===== src/rtl/dpll_pkg.sv =====
// Shared types and arithmetic helpers for the DPLL proportional-integral loop filter.
package dpll_pkg;

  typedef enum logic [1:0] {
    ACQ   = 2'd0,
    TRACK = 2'd1,
    HOLD  = 2'd2
  } dpll_state_e;

  // Wide enough that no supported parameter set can overflow before clamping.
  typedef logic signed [63:0] wide_t;

  function automatic wide_t sat_add(input wide_t a, input wide_t b, input wide_t lim);
    wide_t s;
    s = a + b;
    if (s > lim) begin
      s = lim;
    end else if (s < -lim) begin
      s = -lim;
    end
    return s;
  endfunction

  function automatic wide_t clamp_u(input wide_t x, input wide_t hi);
    wide_t r;
    r = x;
    if (x < 64'sd0) begin
      r = 64'sd0;
    end else if (x > hi) begin
      r = hi;
    end
    return r;
  endfunction

endpackage


===== src/rtl/dpll_lock_detect.sv =====
// Run/lock counters and the ACQ/TRACK/HOLD state machine of the DPLL loop filter.
module dpll_lock_detect
  import dpll_pkg::*;
#(
  parameter int LOCK_CNT = 16,
  parameter int RUN_MAX  = 4
) (
  input  logic clk,
  input  logic rst_n,
  input  logic err_pos_i,
  input  logic err_neg_i,
  input  logic qual_i,
  input  logic freeze_i,
  output logic locked_o,
  output logic boost_o
);

  localparam int RCW = $clog2(RUN_MAX + 1);
  localparam int LCW = $clog2(LOCK_CNT + 1);

  dpll_state_e    state_q, state_d;
  dpll_state_e    prev_q, prev_d;
  dpll_state_e    eff_state;
  logic [RCW-1:0] run_q, run_d;
  logic [LCW-1:0] lock_q, lock_d;
  logic           sign_q, sign_d;
  logic           err_nz;

  // While holding, behave as the state we will resume into.
  assign eff_state = (state_q == HOLD) ? prev_q : state_q;
  assign err_nz    = err_pos_i | err_neg_i;
  assign locked_o  = (eff_state == TRACK);
  assign boost_o   = (eff_state == ACQ);

  always_ff @(posedge clk or negedge rst_n) begin
    if (!rst_n) begin
      state_q <= ACQ;
      prev_q  <= ACQ;
      run_q   <= '0;
      lock_q  <= '0;
      sign_q  <= 1'b0;
    end else begin
      state_q <= state_d;
      prev_q  <= prev_d;
      run_q   <= run_d;
      lock_q  <= lock_d;
      sign_q  <= sign_d;
    end
  end

  always_comb begin
    state_d = state_q;
    prev_d  = prev_q;
    run_d   = run_q;
    lock_d  = lock_q;
    sign_d  = sign_q;
    if (freeze_i) begin
      if (state_q != HOLD) begin
        prev_d  = state_q;
        state_d = HOLD;
      end
    end else begin
      state_d = eff_state;
      if (qual_i) begin
        if (err_nz) begin
          if ((run_q != '0) && (sign_q == err_neg_i)) begin
            if (run_q != RCW'(RUN_MAX)) begin
              run_d = run_q + RCW'(1);
            end
          end else begin
            run_d = RCW'(1);
          end
          sign_d = err_neg_i;
        end else begin
          run_d = '0;
        end

        if (run_d == RCW'(RUN_MAX)) begin
          lock_d = '0;
        end else if (lock_q != LCW'(LOCK_CNT)) begin
          lock_d = lock_q + LCW'(1);
        end

        case (eff_state)
          ACQ:     if (lock_d == LCW'(LOCK_CNT)) state_d = TRACK;
          TRACK:   if (run_d == RCW'(RUN_MAX)) state_d = ACQ;
          default: state_d = ACQ;
        endcase
      end
    end
  end

endmodule


===== src/rtl/dpll_pi_loop_filter.sv =====
// PI loop filter: phase-detector UP/DOWN samples in, clamped centre-offset DCO word out.
module dpll_pi_loop_filter
  import dpll_pkg::*;
#(
  parameter int OUT_W    = 16,
  parameter int INT_W    = 20,
  parameter int SHIFT_W  = 4,
  parameter int CENTER   = 2 ** (OUT_W - 1),
  parameter int LOCK_CNT = 16,
  parameter int RUN_MAX  = 4
) (
  input  logic               clk,
  input  logic               rst_n,
  input  logic               up,
  input  logic               down,
  input  logic               in_valid,
  input  logic               freeze,
  input  logic [SHIFT_W-1:0] kp_shift,
  input  logic [SHIFT_W-1:0] ki_shift,
  output logic [OUT_W-1:0]   ctrl_out,
  output logic               ctrl_valid,
  output logic               locked,
  output logic               int_sat
);

  localparam int    SUM_W    = ((OUT_W > INT_W) ? OUT_W : INT_W) + 2;
  localparam wide_t INT_MAX  = (wide_t'(1) <<< (INT_W - 1)) - wide_t'(1);
  localparam wide_t OUT_MAX  = (wide_t'(1) <<< OUT_W) - wide_t'(1);
  localparam wide_t CENTER_W = wide_t'(CENTER);

  logic signed [INT_W-1:0] integ_q, integ_d;
  logic [OUT_W-1:0]        ctrl_q, ctrl_d;
  logic                    valid_q;
  logic                    sat_q, sat_d;
  logic                    err_pos, err_neg, qual, boost;
  wide_t                   err_w, prop, iterm, sum;
  int                      kp_amt;

  assign err_pos = up & ~down;
  assign err_neg = down & ~up;
  assign qual    = in_valid & ~freeze;
  assign err_w   = err_pos ? 64'sd1 : (err_neg ? -64'sd1 : 64'sd0);

  dpll_lock_detect #(
    .LOCK_CNT (LOCK_CNT),
    .RUN_MAX  (RUN_MAX)
  ) u_lock (
    .clk       (clk),
    .rst_n     (rst_n),
    .err_pos_i (err_pos),
    .err_neg_i (err_neg),
    .qual_i    (qual),
    .freeze_i  (freeze),
    .locked_o  (locked),
    .boost_o   (boost)
  );

  assign integ_d = INT_W'(sat_add(wide_t'(integ_q), err_w, INT_MAX));
  assign sat_d   = (wide_t'(integ_d) == INT_MAX) || (wide_t'(integ_d) == -INT_MAX);

  // Capping the shift at SUM_W still pushes the sum past either clamp rail.
  always_comb begin
    kp_amt = int'(kp_shift) + (boost ? 1 : 0);
    if (kp_amt > SUM_W) begin
      kp_amt = SUM_W;
    end
    prop = err_w <<< kp_amt;
    if (int'(ki_shift) >= SUM_W) begin
      iterm = 64'sd0;
    end else begin
      iterm = wide_t'(integ_d) >>> ki_shift;
    end
    sum = CENTER_W + prop + iterm;
  end

  assign ctrl_d = OUT_W'(clamp_u(sum, OUT_MAX));

  always_ff @(posedge clk or negedge rst_n) begin
    if (!rst_n) begin
      integ_q <= '0;
      ctrl_q  <= OUT_W'(CENTER);
      valid_q <= 1'b0;
      sat_q   <= 1'b0;
    end else begin
      valid_q <= qual;
      if (qual) begin
        integ_q <= integ_d;
        ctrl_q  <= ctrl_d;
        sat_q   <= sat_d;
      end
    end
  end

  assign ctrl_out   = ctrl_q;
  assign ctrl_valid = valid_q;
  assign int_sat    = sat_q;

endmodule


===== config.mk =====
export PLATFORM = ihp-sg13g2
export DESIGN_NAME = dpll_pi_loop_filter
export DESIGN_NICKNAME = d
export VERILOG_FILES = /design/src/rtl/dpll_pkg.sv /design/src/rtl/dpll_lock_detect.sv /design/src/rtl/dpll_pi_loop_filter.sv
export SDC_FILE = /design/constraint.sdc
export NUM_CORES = 1
export LEC_CHECK = 0
export BUFFER_PORTS_ARGS = -buffer_cell sg13g2_buf_4
export CORE_UTILIZATION = 51
export CTS_BUF_LIST = sg13g2_buf_2
export CTS_CLUSTER_DIAMETER = 40
export CTS_CLUSTER_SIZE = 5
export DETAILED_ROUTE_END_ITERATION = 10
export PLACE_DENSITY_LB_ADDON = 0.2
export SKIP_LAST_GASP = 1
export SYNTH_ARGS = -nofsm -noshare
export SYNTH_HDL_FRONTEND = slang
export SYNTH_SLANG_ARGS = --single-unit

===== constraint.sdc =====
create_clock -name clk -period 8.8 [get_ports clk]
set_clock_uncertainty 0.05 [all_clocks]
set_input_delay 1.32 -clock clk [delete_from_list [all_inputs] [get_ports clk]]
set_output_delay 1.32 -clock clk [all_outputs]
set_load 0.03 [all_outputs]

==> run_results.csv, run 1 <==
group,metric,value,unit
logic_synthesis,ys_types,39,
timing,max_freq,185,MHz
clocking,cts_buffers,9,
finish,area_delta_synth_final,0.517,%
critical_path,setup.worst_path.start_class,"primary input",
timing,finalCritPeriodShare,61.3,%
clocking,h-tree-depth,3,
place,hpwl,28200,um
status,status,"completed",
logic_synthesis,avgSynthCellArea,11.9,um^2
clocking,cts_tree,"done",
finish,diodes,0,
power,p_leak,832,nW
clocking,cts_sinks,51,
timing,setup_slack,3410,ps
logic_synthesis,ys_ff_latch,51,
logic_synthesis,yosys.area.top_type,"dfrbpq_1",
die,coreArea,26800,um^2
timing,slew_violations,0,
place,place_ws,3170,ps
global_route,grt_pass1_wl,55500,um
finish,final_common_cell,"nand2_1",
timing,period_minus_slack,5390,ps
die,tapCellCount,0,
clocking,postCtsHoldBufs,0,
global_route,grt_overflow,0,
timing,fin_tns_setup,0,ps
run,cap_violations,0,
drt,drtIter0Drc,834,
finish,final_cell_mix,"nand2_1 (135), o21ai_1 (130), nor2_1 (102)",
power,vdd_ir_drop_max,1000,uV
logic_synthesis,yosys-top-cells-area,"dfrbpq_1 (18%), o21ai_1 (8.4%), nand2_1 (7.0%), a21oi_1 (5.7%), nor2_1 (5.3%)",
finish,drive_gt1_share,6.30,%
drt,wl_per_cell,29.0,um
global_route,antenna_found_initial,0,
clocking,root_buffer,"buf_2",
hold_path,min_path_type,"reg -> reg",
clocking,clkLatencyLatePin,330,ps
logic_synthesis,netlist_area,14000,um^2
logic_synthesis,ys_seq_area_share,17.8,%
drt,vias,8963,
clocking,cts_resized,0,
die,die_h,201,um
logic_synthesis,synth_cells,1183,
logic_synthesis,ys.flop_type,"dfrbpq_1",
timing,drv_fanout,0,
die,die_x,201,um
logic_synthesis,synth_top_area_share,17.8,%
drt,routed_wl,35000,um
logic_synthesis,ys.warnings.count,1,
place,portBuffers,32,
drt,postRouteAntennaNets,0,
clocking,post-cts-setup-buffer-count,0,
timing,finalHoldViolCount,0,
critical_path,endpoint_kind,"register",
die,row_count,43,
drt,route.detailed.drc,0,
timing,slew_headroom,75.9,%
power,finalPower,0.890,mW
global_route,gr-usage-all-layers,11.8,%
timing,holdWs,250,ps
drt,dr.pass1.iters,5,
die,ios,33,
critical_path,cp.arrival,5520,ps
global_route,grt_pass1_vias,8631,
die,initial_core_util,52.3,%
power,cellPowerDensity,63.1,nW/um^2
finish,nets,1217,
critical_path,crit_required,8930,ps
timing,rsz0062_at_grt,"false",
critical_path,cp_max_fo,8,
timing,setup_viol,0,
clocking,clk_pin_slew,70,ps
clocking,clockBufferDepth,2,
place,gp_congestion,0.548,
critical_path,path_class,"in -> reg",
timing,tightest_slew,605,ps
logic_synthesis,syn-num-nets,1197,
die,die_area,40300,um^2
drt,vias_per_cell,7.43,
global_route,grt_max_degree,9,
[logic make-up after synthesis]
family | share of synthesized area, %
AOI/OAI and AO/OA | 22.6
DFF | 17.8
xor gates and xnor gates | 5.90
and+or+nand+nor | 39.4
muxes | 4.36
buffers and inverters | 9.97
[path summary, 6_finish.rpt]
| check | to | depth (start not counted) | slack (ps) | start |
|---|---|---|---|---|
| max | ctrl_out[0]$_DFFE_PN0P_ | 23 | 3410 | down |
| max reg2reg | ctrl_out[0]$_DFFE_PN0P_ | 20 | 4450 | integ_q[0]$_DFFE_PN0P_ |
| max in group asynchronous | ctrl_out[15]$_DFFE_PN1P_ | 4 | 6690 | rst_n |
| min | ctrl_out[2]$_DFFE_PN0P_ | 2 | 250 | ctrl_out[2]$_DFFE_PN0P_ |
| min in group asynchronous | integ_q[8]$_DFFE_PN0P_ | 1 | 1180 | rst_n |
| min reg2reg | ctrl_out[2]$_DFFE_PN0P_ | 2 | 250 | ctrl_out[2]$_DFFE_PN0P_ |
[where the power goes]
part | switching (mW) | total (mW) | internal (mW)
registers | 0.0328 | 0.398 | 0.365
clock network | 0.0615 | 0.0844 | 0.0222
logic | 0.261 | 0.408 | 0.148
[area by class of cell]
cell class	count	area, um^2
clock buffers	9	81.6
multi-input cells	977	10100
flip-flops and latches	51	2500
fillers	1685	12700
repair buffers	131	1180
inverters	33	180
clock inverters	5	27.2
[synth_stat cells, types with 15 or more instances]
library cell	instances
buf_1	76
nor3_2	16
inv_1	33
a22oi_1	30
nand4_1	36
nor4_1	22
nand2b_1	25
nand2_1	135
dfrbpq_1	51
buf_4	18
or3_1	16
nor2_1	102
buf_2	19
a21oi_1	88
a21o_1	27
or4_1	16
or2_1	21
xnor2_1	46
o21ai_1	130
nand3_1	47
nor3_1	51
mux2_1	19
a221oi_1	33
and3_1	15
and2_1	35
[through the flow]
step	cells	instance area (um^2)	util (%)
finish	1206	14100	52.5
global placement	1192	14000	52.1
floorplan	1183	14000	-
detailed placement	1192	14000	52.1
CTS	1206	14100	52.5
global route	1206	14100	52.5
[layer usage]
layer / global-route usage [%] / routed length [um]
Metal2: 27.6 / 15700
Metal3: 19.7 / 16500
Metal4: 0.299 / 2570
Metal5: 0.159 / 253
[sequential cells by signal, indices dropped and copies added, names as in the netlist]
name and flops:
ctrl_out 16, ctrl_valid 1, int_sat 1, integ_q 20, u_lock.lock_q 5, u_lock.prev_q 2, u_lock.run_q 3, u_lock.sign_q 1
u_lock.state_q 2
[critical path, cell delays in order]
cell and delay, ps:
buf_4 70, buf_1 170, nor2b_2 270, buf_1 250, buf_1 190, nand3b_1 170, a22oi_1 220, and3_1 220
nor3_1 110, a22oi_1 240, nand2_1 180, o21ai_1 330, xnor2_1 190, a221oi_1 170, and3_1 130, a221oi_1 310
a21o_1 160, a21oi_1 60, or3_1 150, buf_1 190, buf_1 200, nor3_1 130, o21ai_1 70
No activity file was read; power rests on OpenSTA's default activity.
==> run 2: changes to the inputs <==
- ABC_AREA: not set -> 1
- clock period: 8.8 -> 5.4 ns (I/O delays scaled with it)
==> run 2 against run 1 <==
  * Sequential cell count unchanged
  * Largest power group unchanged
  * Final cell count down 18%
  * Highest routed layer is now Metal4
  * Utilization up 6.9 points
  * Design area down 21%
==> run_results.csv, run 2 <==
group,metric,value,unit
logic_synthesis,yosys.area.top_type,"dfrbpq_1",
die,initial_core_util,51.9,%
place,portBuffers,32,
finish,fillers,1103,
die,die_area,30000,um^2
drt,routed_wl,19700,um
power,vdd_ir_drop_max,12800,uV
logic_synthesis,ys_ff_latch,51,
drt,route.detailed.drc,0,
critical_path,cp_max_fo,6,
logic_synthesis,netlist_area,9730,um^2
finish,final_common_cell,"nand2_1",
logic_synthesis,synth_common_cells,"nand2_1 (159), nand3_1 (118), inv_1 (68)",
timing,drv_fanout,0,
drt,vias_per_cell,5.90,
critical_path,crit_top_cell,"nand2_2",
critical_path,setup.worst_path.start_class,"primary input",
place,place_ws,-234,ps
global_route,grt_pass1_vias,5667,
critical_path,cp.arrival,5390,ps
drt,vias,5804,
timing,tightest_slew,262,ps
critical_path,cpPeakStageDelay,150,ps
clocking,clk_pin_slew,70,ps
timing,finalCritPeriodShare,98.1,%
finish,largest_reg_flops,20,
logic_synthesis,synth_top_area_share,25.7,%
timing,slew_violations,0,
global_route,gr-usage-all-layers,8.80,%
clocking,clockBufferDepth,2,
status,status,"completed",
critical_path,cp_slowest_cell,"xor2_1",
logic_synthesis,avgSynthCellArea,11.7,um^2
drt,dr.pass1.iters,5,
finish,drive_gt1_share,13.7,%
clocking,cts_tree,"done",
finish,nets,994,
die,die_x,173,um
place,hpwl,16200,um
clocking,cts_buffers,9,
clocking,root_buffer,"buf_2",
global_route,grt_max_degree,9,
clocking,h-tree-depth,3,
logic_synthesis,synth.most_common_cell,"nand2_1",
logic_synthesis,synth_cells,831,
finish,regMostFlops,"integ_q",
global_route,grt_pass1_wl,32300,um
die,coreArea,18700,um^2
logic_synthesis,ys.warnings.count,1,
drt,drtIter0Drc,337,
logic_synthesis,syn-num-nets,845,
die,die_h,173,um
clocking,clkLatencyLatePin,270,ps
global_route,grt_overflow,0,
critical_path,critPathTopFamily,"simple AND/OR/NAND/NOR gates",
logic_synthesis,yosys-top-cells-area,"dfrbpq_1 (26%), nand2_1 (12%), nand3_1 (11%), xnor2_1 (7.2%), nand2_2 (6.6%)",
drt,wl_per_cell,20.0,um
critical_path,endpoint_kind,"register",
critical_path,crit_required,5490,ps
timing,slew_headroom,89.6,%
critical_path,path_class,"in -> reg",
logic_synthesis,ys.flop_type,"dfrbpq_1",
logic_synthesis,ys_seq_area_share,25.7,%
timing,setup_slack,102,ps
timing,period_minus_slack,5300,ps
critical_path,rrSetupSlack,560,ps
place,gp_congestion,0.474,
global_route,antenna_found_initial,0,
finish,final_cell_mix,"nand2_1 (149), buf_1 (131), nand3_1 (118)",
drt,postRouteAntennaNets,0,
die,row_count,36,
timing,holdWs,257,ps
finish,regArea,2500,um^2
timing,max_freq,189,MHz
hold_path,min_path_type,"reg -> reg",
power,cellPowerDensity,197,nW/um^2
clocking,cts_sinks,51,
critical_path,critPathBufInv,5,
timing,finalHoldViolCount,0,
die,ios,33,
finish,area_delta_synth_final,14.5,%
run,cap_violations,0,
logic_synthesis,ys_types,33,
timing,rsz0062_at_grt,"true",
finish,multiInputGateArea,6500,um^2
timing,setup_viol,0,
die,tapCellCount,0,
power,p_leak,524,nW
finish,diodes,0,
[run 2: cell types whose count changed after synthesis, sizes merged, moves of 29 or more]
cell	change
buf	-84
nand2	+82
o21ai	-77
nand3	+71
nor3	-59
nor2	-57
inv	+36
a221oi	-31
nor4	-30
and2	-29
[run 2: metrics by stage]
step | instances | TNS, ps | power [mW] | instance area (um^2) | util, %
floorplan | 831 | 0 | 1.65 | 9730 | -
global placement | 944 | 0 | 2.01 | 10800 | 57.4
detailed placement | 944 | -2970 | 2.03 | 10800 | 57.4
CTS | 958 | 0 | 2.15 | 10900 | 57.9
global route | 983 | -4280 | 2.36 | 11100 | 59.4
finish | 983 | 0 | 2.19 | 11100 | 59.4
[run 2: cell families (layout without fill, tap and decap cells)]
group           Yosys count  after routing  share of synthesized area [%]
simple gates            459            459                           41.1
compound gates          135            135                           13.4
buf+inv                 107            259                           7.89
xor+xnor                 75             75                           11.2
flops                    51             51                           25.7
mux                       4              4                          0.746
[run 2: worst paths after layout]
path                                                endpoint  depth (start not counted)                    start
worst max register to register      ctrl_out[15]$_DFFE_PN1P_                         59   integ_q[1]$_DFFE_PN0P_
min in group asynchronous            integ_q[19]$_DFFE_PN0P_                          1                    rst_n
max in group asynchronous       u_lock.lock_q[1]$_DFFE_PN0P_                          5                    rst_n
worst min register to register       ctrl_out[3]$_DFFE_PN0P_                          2  ctrl_out[3]$_DFFE_PN0P_
worst min-delay path                 ctrl_out[3]$_DFFE_PN0P_                          2  ctrl_out[3]$_DFFE_PN0P_
worst max-delay path                ctrl_out[15]$_DFFE_PN1P_                         61                       up
[run 2: routing by layer]
layer / up-vias / global-route usage, % / wire length (um)
Metal2: 2613 / 22.4 / 10300
Metal5: - / 0 / 0
Metal3: 127 / 13.8 / 8590
Metal4: 0 / 0.0599 / 767
Metal1: 3064 / - / -
[run 2: cell type report]
| class | count | share of cell area (%) |
|---|---|---|
| Multi-Input combinational cell | 673 | 58.4 |
| Sequential cell | 51 | 22.4 |
| Timing Repair Buffer | 176 | 14.7 |
| Inverter | 69 | 3.49 |
| Clock buffer | 9 | 0.733 |
| Clock inverter | 5 | 0.244 |
[run 2: what timing repair did]
action,CTS,global route
resized for setup,0,19
hold buffers,0,0
setup buffers,0,25
endpoints found under the setup margin,0,16
hold endpoints to repair,0,0
[run 2: report_power, final]
group	switching (mW)	total, mW	internal, mW
clock network	0.0820	0.118	0.0360
registers	0.0770	0.779	0.702
logic	0.753	1.30	0.543
total	0.912	2.19	1.28
[run 2: worst register-to-register path: cells and delay by family, from the launching register on]
family                    cells  stage delay, ps
xor gates and xnor gates      3             390
AOI/OAI and AO/OA             3             270
and+or+nand+nor              49            3450
DFF                           1             240
buffers and inverters         4             330
==> run 3: changes to the inputs <==
- CELL_PAD_IN_SITES_DETAIL_PLACEMENT: not set -> 0
- CELL_PAD_IN_SITES_GLOBAL_PLACEMENT: not set -> 2
- CORE_MARGIN: not set -> 20
- CORE_UTILIZATION: 51 -> 39
- PLACE_DENSITY_LB_ADDON: 0.2 -> 0.1
==> run 3 against run 2 <==
  * Final cell count rose by 4.0%
  * Clock power rose by 5%
  * Worst hold slack got worse by 1.2 ps
  * Total power rose by 2.6%
==> run_results.csv, run 3 (synthesis results as in run 2) <==
group,metric,value,unit
finish,regMostFlops,"integ_q",
run,cap_violations,0,
timing,slew_headroom,88.4,%
finish,stdcell_count,1022,
critical_path,setup.worst_path.start_class,"primary input",
global_route,grt_pass1_vias,5857,
die,ios,33,
finish,final_common_cell,"buf_1",
power,vdd_ir_drop_max,2560,uV
global_route,grt_overflow,0,
timing,finalCritPeriodShare,100,%
critical_path,r2r_end,"ctrl_out[1]$_DFFE_PN0P_",
critical_path,cpPeakStageDelay,170,ps
drt,drtIter0Drc,242,
critical_path,crit_required,5510,ps
die,row_count,41,
die,tapCellCount,0,
power,cellPowerDensity,197,nW/um^2
timing,setup_slack,1.19,ps
finish,diodes,0,
drt,dr_wl_metal3,10100,um
power,p_leak,853,nW
clocking,root_buffer,"buf_2",
status,status,"completed",
drt,maxUsedRoutingLayer,"Metal5",
drt,vias_per_cell,5.82,
place,hpwl,18300,um
timing,holdWs,256,ps
hold_path,min_path_type,"reg -> reg",
timing,drv_fanout,0,
drt,dr.pass1.iters,5,
timing,setup_viol,0,
critical_path,crit_top_cell,"buf_1",
die,coreArea,24400,um^2
clocking,cts_sinks,51,
die,die_area,39200,um^2
critical_path,cp_max_fo,6,
clocking,h-tree-depth,3,
global_route,grt_pass1_wl,34600,um
hold_path,worstHoldPathCells,2,
timing,period_minus_slack,5400,ps
critical_path,rrSetupSlack,460,ps
place,portBuffers,32,
global_route,antenna_found_initial,0,
critical_path,cp-startpoint,"up",
die,die_x,198,um
critical_path,cp-endpoint,"ctrl_out[1]$_DFFE_PN0P_",
drt,wl_per_cell,21.5,um
timing,tightest_slew,292,ps
die,initial_core_util,39.9,%
critical_path,cp_slowest_cell,"nand4_1",
finish,drive_gt1_share,13.3,%
finish,multiInputGateArea,6510,um^2
drt,route.detailed.drc,0,
drt,wl_metal2,11300,um
timing,slew_violations,0,
place,dp.cells,961,
finish,nets,1033,
finish,regArea,2500,um^2
finish,fillers,1590,
timing,rsz0062_at_grt,"true",
die,die_h,198,um
timing,max_freq,185,MHz
place,gp_congestion,0.487,
critical_path,r2r_start,"integ_q[1]$_DFFE_PN0P_",
critical_path,path_class,"in -> reg",
global_route,grt_max_degree,9,
finish,final_cell_mix,"buf_1 (172), nand2_1 (148), nand3_1 (118)",
drt,routed_wl,22000,um
clocking,postCtsHoldBufs,0,
drt,vias,5946,
finish,largest_reg_flops,20,
clocking,clk_pin_slew,80,ps
global_route,gr-usage-all-layers,7.43,%
clocking,clockBufferDepth,2,
drt,dr_wl_metal4,637,um
critical_path,endpoint_kind,"register",
clocking,cts_tree,"done",
critical_path,ff2ff_path_depth,61,
clocking,cts_buffers,9,
finish,final_util,46.8,%
finish,area_delta_synth_final,17.4,%
critical_path,cp.arrival,5510,ps
place,place_ws,-178,ps
drt,postRouteAntennaNets,0,
timing,finalHoldViolCount,0,
clocking,clkLatencyLatePin,290,ps
-- run 3: cell count changes in the layout (fill, tap and decap cells not counted), sizes merged --
cell  change
buf      +39
-- run 3: stage by stage --
| step | total power [mW] | area [um^2] | TNS [ps] |
|---|---|---|---|
| 3_3_place_gp | 2.07 | 10900 | -529 |
| 4_1_cts | 2.21 | 11000 | 0 |
| 3_5_place_dp | 2.09 | 10900 | -2000 |
| 6_report | 2.25 | 11400 | 0 |
| 5_1_grt | 2.44 | 11400 | -4990 |
| 2_1_floorplan | 1.65 | 9730 | 0 |
-- run 3: how the worst min path moves through the flow --
stage          slack (ps)                      endpoint                         start
2_1_floorplan         220  u_lock.prev_q[0]$_DFFE_PN0P_  u_lock.prev_q[0]$_DFFE_PN0P_
3_3_place_gp          230  u_lock.prev_q[0]$_DFFE_PN0P_  u_lock.prev_q[0]$_DFFE_PN0P_
3_5_place_dp          240       ctrl_out[3]$_DFFE_PN0P_       ctrl_out[3]$_DFFE_PN0P_
4_1_cts               260       ctrl_out[3]$_DFFE_PN0P_       ctrl_out[3]$_DFFE_PN0P_
5_1_grt               280  u_lock.prev_q[0]$_DFFE_PN0P_  u_lock.prev_q[0]$_DFFE_PN0P_
6_report              260  u_lock.prev_q[0]$_DFFE_PN0P_  u_lock.prev_q[0]$_DFFE_PN0P_
-- run 3: critical path: cells and delay by family --
kind / cells / cell delay, ps
buffers and inverters: 30 / 2030
and+or+nand+nor: 32 / 2400
xor gates and xnor gates: 1 / 110
AOI/OAI and AO/OA: 1 / 130
-- run 3: repair_timing --
item / 4_1_cts / 5_1_grt
setup buffers: 0 / 47
setup endpoints to repair: 0 / 16
hold endpoints to repair: 0 / 0
resized for setup: 0 / 24
-- run 3: area by class of cell --
| type | instances | share of cell area, % |
|---|---|---|
| multi-input cells | 673 | 57.0 |
| flip-flops and latches | 51 | 21.9 |
| repair buffers | 215 | 16.7 |
| inverters | 69 | 3.40 |
| clock buffers | 9 | 0.715 |
| clock inverters | 5 | 0.238 |
-- run 3: per-layer routing --
layer | track usage [%] | vias to the layer above
Metal1 | - | 3147
Metal2 | 17.8 | 2685
Metal3 | 12.4 | 112
Metal4 | 0.125 | 2
Metal5 | 0 | -
-- run 3: report_power, final --
group	switching, mW	internal, mW
clock network	0.0871	0.0361
logic	0.783	0.566
registers	0.0780	0.702
total	0.948	1.30
